[config.mk]
export PLATFORM = asap7
export DESIGN_NAME = btb
export DESIGN_NICKNAME = d
export VERILOG_FILES = /design/src/rtl/cpu_defs.sv /design/src/rtl/btb_sat_ctr.sv /design/src/rtl/btb.sv
export SDC_FILE = /design/constraint.sdc
export NUM_CORES = 2
export LEC_CHECK = 0
export BUFFER_PORTS_ARGS = -buffer_cell BUFx4_ASAP7_75t_R
export CAP_MARGIN = 10
export CORE_AREA = 2.5 2.5 68.9 69.1
export CORNER = BC
export DETAILED_ROUTE_END_ITERATION = 12
export DIE_AREA = 0 0 71.4 71.6
export MAX_ROUTING_LAYER = M5
export PLACE_DENSITY = 0.84
export SYNTH_ARGS = -nofsm -noshare
export SYNTH_HDL_FRONTEND = slang
export SYNTH_SLANG_ARGS = --single-unit
[constraint.sdc]
# times in ps, capacitances in fF
create_clock -name clk -period 895 [get_ports clk]
set_input_delay 179 -clock clk [delete_from_list [all_inputs] [get_ports clk]]
set_output_delay 179 -clock clk [all_outputs]
set_load 5 [all_outputs]
[src/rtl/cpu_defs.sv]
// ----------------------------------------------------------------------------
// cpu_defs: types shared between fetch, execute and the branch target buffer.
//
// Contents
//   BTB_ENTRY_NUM / BTB_TAG_W : default BTB geometry
//   btb_predict_t             : registered BTB prediction seen by fetch
//   btb_update_t              : resolved-branch training record from execute
//   btb_entry_t               : one BTB entry at the default tag width
// ----------------------------------------------------------------------------
package cpu_defs;

  localparam int BTB_ENTRY_NUM = 64;
  localparam int BTB_TAG_W     = 16;

  typedef struct packed {
    logic        valid;
    logic [31:0] npc;
  } btb_predict_t;

  typedef struct packed {
    logic        valid;
    logic [31:0] pc;
    logic [31:0] target;
    logic        taken;
    logic        is_branch;
    logic        is_uncond;
  } btb_update_t;

  typedef struct packed {
    logic                 valid;
    logic [BTB_TAG_W-1:0] tag;
    logic [29:0]          target;
    logic [1:0]           ctr;
    logic                 uncond;
  } btb_entry_t;

endpackage

[src/rtl/btb_sat_ctr.sv]
// ----------------------------------------------------------------------------
// btb_sat_ctr: combinational 2-bit saturating direction counter step.
//
// Ports
//   ctr_i  in   2  current counter value
//   inc_i  in   1  1 = step towards strongly taken, 0 = towards strongly not-taken
//   ctr_o  out  2  next counter value, clamped to [2'b00, 2'b11]
// ----------------------------------------------------------------------------
module btb_sat_ctr (
  input  logic [1:0] ctr_i,
  input  logic       inc_i,
  output logic [1:0] ctr_o
);

  function automatic logic [1:0] sat_step(input logic [1:0] c, input logic up);
    logic [1:0] r;
    r = c;
    if (up && (c != 2'b11)) begin
      r = c + 2'd1;
    end else if (!up && (c != 2'b00)) begin
      r = c - 2'd1;
    end
    return r;
  endfunction

  assign ctr_o = sat_step(ctr_i, inc_i);

endmodule

[src/rtl/btb.sv]
// ----------------------------------------------------------------------------
// btb: direct-mapped branch target buffer answering fetch-stage queries.
//
// Fetch presents its next PC every cycle; one cycle later btb_predict holds a
// registered taken/target prediction for it. Execute trains the table with
// resolved branches. Entries carry a partial tag, a word-aligned target, a
// 2-bit saturating direction counter and an unconditional flag.
//
// Ports
//   clk          in   1              clock
//   rst          in   1              asynchronous active-high reset
//   btb_is_stall in   1              fetch stalled: hold btb_predict
//   btb_pc       in   32             lookup PC
//   btb_predict  out  btb_predict_t  prediction for the last non-stalled btb_pc
//   upd          in   btb_update_t   resolved-branch training record
//
// Build option
//   BTB_FWD_EN : when defined, a lookup that hits the index being written in
//                the same cycle sees the post-update entry; otherwise the
//                lookup reads the pre-update contents.
// ----------------------------------------------------------------------------
module btb
  import cpu_defs::*;
#(
  parameter int ENTRY_NUM = BTB_ENTRY_NUM,
  parameter int TAG_W     = BTB_TAG_W
) (
  input  logic         clk,
  input  logic         rst,
  input  logic         btb_is_stall,
  input  logic [31:0]  btb_pc,
  output btb_predict_t btb_predict,
  input  btb_update_t  upd
);

  localparam int IDX_W = $clog2(ENTRY_NUM);

  // Entry storage, one array per field.
  logic             valid_q [ENTRY_NUM];
  logic [TAG_W-1:0] tag_q   [ENTRY_NUM];
  logic [29:0]      tgt_q   [ENTRY_NUM];
  logic [1:0]       ctr_q   [ENTRY_NUM];
  logic             unc_q   [ENTRY_NUM];

  logic             pred_valid_q;
  logic [31:0]      pred_npc_q;

  // ---------------- training path: next value of the addressed entry -------
  logic [IDX_W-1:0] u_idx;
  logic [TAG_W-1:0] u_tag;
  logic             u_hit;
  logic [1:0]       u_ctr_step;

  logic             wr_en;
  logic             ent_valid_d;
  logic [TAG_W-1:0] ent_tag_d;
  logic [29:0]      ent_tgt_d;
  logic [1:0]       ent_ctr_d;
  logic             ent_unc_d;

  assign u_idx = upd.pc[IDX_W+1:2];
  assign u_tag = upd.pc[IDX_W+2 +: TAG_W];
  assign u_hit = valid_q[u_idx] && (tag_q[u_idx] == u_tag);

  btb_sat_ctr u_sat_ctr (
    .ctr_i (ctr_q[u_idx]),
    .inc_i (upd.taken),
    .ctr_o (u_ctr_step)
  );

  always_comb begin
    wr_en       = 1'b0;
    ent_valid_d = valid_q[u_idx];
    ent_tag_d   = tag_q[u_idx];
    ent_tgt_d   = tgt_q[u_idx];
    ent_ctr_d   = ctr_q[u_idx];
    ent_unc_d   = unc_q[u_idx];
    if (upd.valid) begin
      if (upd.is_branch) begin
        if (u_hit) begin
          wr_en     = 1'b1;
          ent_ctr_d = u_ctr_step;
          ent_unc_d = upd.is_uncond;
          if (upd.taken) begin
            ent_tgt_d = upd.target[31:2];
          end
        end else if (upd.taken) begin
          // Miss on a taken branch: claim the slot, starting weakly taken.
          wr_en       = 1'b1;
          ent_valid_d = 1'b1;
          ent_tag_d   = u_tag;
          ent_tgt_d   = upd.target[31:2];
          ent_ctr_d   = 2'b10;
          ent_unc_d   = upd.is_uncond;
        end
      end else if (u_hit) begin
        // A non-branch matched the tag: the entry is an alias, drop it.
        wr_en       = 1'b1;
        ent_valid_d = 1'b0;
      end
    end
  end

  always_ff @(posedge clk or posedge rst) begin
    if (rst) begin
      for (int i = 0; i < ENTRY_NUM; i++) begin
        valid_q[i] <= 1'b0;
        ctr_q[i]   <= 2'b01;
      end
    end else if (wr_en) begin
      valid_q[u_idx] <= ent_valid_d;
      ctr_q[u_idx]   <= ent_ctr_d;
    end
  end

  // Tag, target and uncond are only meaningful while valid is set.
  always_ff @(posedge clk) begin
    if (wr_en) begin
      tag_q[u_idx] <= ent_tag_d;
      tgt_q[u_idx] <= ent_tgt_d;
      unc_q[u_idx] <= ent_unc_d;
    end
  end

  // ---------------- lookup path: read entry, form prediction ---------------
  logic [IDX_W-1:0] l_idx;
  logic [TAG_W-1:0] l_tag;
  logic             rd_valid;
  logic [TAG_W-1:0] rd_tag;
  logic [29:0]      rd_tgt;
  logic [1:0]       rd_ctr;
  logic             rd_unc;
  logic             pred_valid_d;
  logic [31:0]      pred_npc_d;

  assign l_idx = btb_pc[IDX_W+1:2];
  assign l_tag = btb_pc[IDX_W+2 +: TAG_W];

`ifdef BTB_FWD_EN
  logic fwd;
  assign fwd      = wr_en && (u_idx == l_idx);
  assign rd_valid = fwd ? ent_valid_d : valid_q[l_idx];
  assign rd_tag   = fwd ? ent_tag_d   : tag_q[l_idx];
  assign rd_tgt   = fwd ? ent_tgt_d   : tgt_q[l_idx];
  assign rd_ctr   = fwd ? ent_ctr_d   : ctr_q[l_idx];
  assign rd_unc   = fwd ? ent_unc_d   : unc_q[l_idx];
`else
  assign rd_valid = valid_q[l_idx];
  assign rd_tag   = tag_q[l_idx];
  assign rd_tgt   = tgt_q[l_idx];
  assign rd_ctr   = ctr_q[l_idx];
  assign rd_unc   = unc_q[l_idx];
`endif

  assign pred_valid_d = rd_valid && (rd_tag == l_tag) && (rd_unc || rd_ctr[1]);
  assign pred_npc_d   = pred_valid_d ? {rd_tgt, 2'b00} : 32'h0;

  // ---------------- prediction register (held while fetch stalls) ----------
  always_ff @(posedge clk or posedge rst) begin
    if (rst) begin
      pred_valid_q <= 1'b0;
      pred_npc_q   <= 32'h0;
    end else if (!btb_is_stall) begin
      pred_valid_q <= pred_valid_d;
      pred_npc_q   <= pred_npc_d;
    end
  end

  assign btb_predict = {pred_valid_q, pred_npc_q};

  // PC bits outside index/tag, target byte offset and the weak counter bit
  // play no part in the prediction.
  logic unused_bits;
  assign unused_bits = ^{btb_pc, upd.pc, upd.target, rd_ctr[0]};

endmodule

==> results.json <==
{
  "drive_gt1_share_pct": 22.7,
  "io_buffer_count": 111,
  "cts_hold_buf": 0,
  "fin_area_sq_um": 2420,
  "finalMaxSlewViolations": 89,
  "finalCritPeriodShare_pct": 85.7,
  "ctsHtreeMaxLevel": 4,
  "m2_usage_pct": 32.3,
  "start_kind": "input pin",
  "post_cts_resized": 0,
  "period_needed_ps": 767,
  "multiInputGateArea_sq_um": 1260,
  "layout_commonest_cell": "AO21x1",
  "power.density_nw_per_um2": 5620,
  "grt_remaining_overflow": 0,
  "groute.usage.overall_pct": 18.6,
  "setup_tns_ps": 0,
  "routedWlPerCell_microns": 3.39,
  "yosysTopAreaCell": "DFFHQNx1",
  "antennaDiodeCount": 0,
  "worst_setup_path_end_kind": "flip-flop",
  "dr.pass1.iters": 5,
  "numClockSinks": 3231,
  "drt-total-wl_microns": 64100,
  "synth.top_cell.area_share_pct": 36.4,
  "synth_area_leaders": "DFFHQNx1, AO21x1, NOR2x1",
  "synth_area_sq_um": 2410,
  "hold_path.class": "flip-flop to flip-flop",
  "grt_pass1_vias": 151000,
  "max_slew_margin_pct": -20.4,
  "drc": 0,
  "io_pins": 136,
  "busiest_layer": "M2",
  "dp_hpwl_microns": 38500,
  "rows": 245,
  "insertion_delay_ps": 107,
  "grt_pass1_wl_microns": 92100,
  "critPathKind": "input pin to flip-flop",
  "worst_ep_required_time_ps": 984,
  "rsz0062_at_grt": "false",
  "grt_max_degree": 138,
  "placed_area_sq_um": 2330,
  "gp_congestion": 0.742,
  "cts_buffer_depth": 4,
  "ys_ff_latch": 3231,
  "area_growth_pct": 0.393,
  "status": "complete, but fails checks",
  "ir_worst_vdd_uv": 2830,
  "max_freq_mhz": 1300,
  "yosysWarnings": 1,
  "core_sq_um": 4390,
  "start_util_pct": 55.0,
  "synth_area_per_cell_sq_um": 0.125,
  "violations": "slew limit",
  "hold_viol": 0,
  "leakagePower_nw": 1570,
  "fillers": 20600,
  "clk_pin_slew_worst_paths_ps": 20,
  "grtUsagem4_pct": 5.09,
  "layout_common_cells": "AO21x1, DFFHQNx1, NOR2x1",
  "antenna_left": 0,
  "synthArstFlopShare_pct": 6.90,
  "synth_top_flop_cell": "DFFHQNx1",
  "setup_ws_ps": 128,
  "routed_via_density": 9.31,
  "m3_usage_pct": 29.6,
  "finalClockSkew_ps": 14.3,
  "nNetsFinal": 18200,
  "cp.arrival_ps": 856,
  "path_max_fanout": 51,
  "cts_tree": "built",
  "yosysSeqAreaShare_pct": 39.9,
  "cts_setup_buffers": 0,
  "fp.dieH_microns": 71.6,
  "clock-root-buffer": "BUFx16f",
  "preCtsSetupSlack_ps": 84.7,
  "worst_pin_slew_ps": 385,
  "die_area_sq_um": 5110,
  "drt_iter0_drc": 5145,
  "netlist_instances": 19300,
  "seq_area_sq_um": 962,
  "finalSetupViolations": 0,
  "ys_types": 51,
  "vias": 176000,
  "cts_buffers": 162,
  "cap_violations": 0,
  "die_w_microns": 71.4
}
-- report_power, final --
group          leakage [nW]  internal [W]  switching, W
clock network          87.8       0.00279       0.00199
logic                  1060       0.00119       0.00123
registers               423       0.00607      0.000354
-- layout make-up --
cell class,count,share of cell area (%)
sequential,3231,39.7
inverter,867,1.58
tie,225,0.406
tap,737,0.887
clock buffer,244,3.44
timing repair buffer,462,1.98
multi-input combinational,13100,51.8
clock inverter,43,0.174
-- sequential cells by signal, indices dropped and copies added (netlist names) --
name / cells
tag_q: 1024
pred_npc_q: 30
tgt_q: 1920
ctr_q: 128
pred_valid_q: 1
unc_q: 64
valid_q: 64
-- critical path, stage by stage --
cell     delay [ps]
BUFx4            24
NOR2x2           79
NAND2x1          89
BUFx3            38
OAI22x1          12
OR4x1            35
AO22x1           30
OR4x1            41
AND5x2           35
OR2x6            37
BUFx3            49
NAND2x2          61
OA31x2           40
-- path summary, 6_finish.rpt --
kind	startpoint	to	slack [ps]	cells after the start
worst max-delay path	upd[38]	ctr_q[94]$_DFFE_PP1P_	128	13
worst min-delay path	valid_q[36]$_DFFE_PP0P_	valid_q[36]$_DFFE_PP0P_	43	1
worst max register to register	tag_q[1][11]$_DFFE_PP_	tag_q[50][12]$_DFFE_PP_	390	13
worst min register to register	valid_q[36]$_DFFE_PP0P_	valid_q[36]$_DFFE_PP0P_	43	1
max in group asynchronous	rst	ctr_q[50]$_DFFE_PP1P_	607	4
min in group asynchronous	rst	ctr_q[15]$_DFFE_PP0P_	87	2
-- kinds of logic (layout without fill, tap and decap cells) --
family,count (synthesis),in the layout,synth area share (%)
other,2,225,0.00363
and+or+nand+nor,5940,5940,21.7
AOI/OAI and AO/OA,7158,7158,30.1
DFF,3231,3231,39.9
xor gates and xnor gates,18,18,0.120
buffers and inverters,2904,1616,8.16
adders and majority gates,1,1,0.00544
-- synth_stat cells, drive strengths merged (223+ instances only) --
master     number
AO21         4133
DFFHQN       3008
NOR2         2365
BUF          2037
OA211        1044
AND2         1042
NAND2         885
INV           867
OAI21         790
OR2           661
OR3           516
AOI21         367
AND3          321
OA21          310
DFFASRHQN     223
-- stage by stage --
stage,total power [W],util [%],std cells,hold slack [ps]
after floorplan,0.00870,-,19500,40.0
after global placement,0.00893,53.2,18600,41.7
after detailed placement,0.00896,53.2,18600,41.9
after CTS,0.0135,55.2,18900,42.2
after global routing,0.0138,55.2,18900,43.4
final,0.0136,55.2,18900,43.2
-- metal layers --
| metal | up-vias | wire length (microns) | share of wire [%] |
|---|---|---|---|
| M4 | 1593 | 12200 | 19 |
| M5 | 0 | 1940 | 3.0 |
| M3 | 17000 | 30600 | 48 |
| M2 | 95200 | 19300 | 30 |
| M6 | 0 | 0 | 0 |
| M7 | - | 0 | 0 |
| M1 | 62400 | - | - |
(Power assumes the default switching activity.)
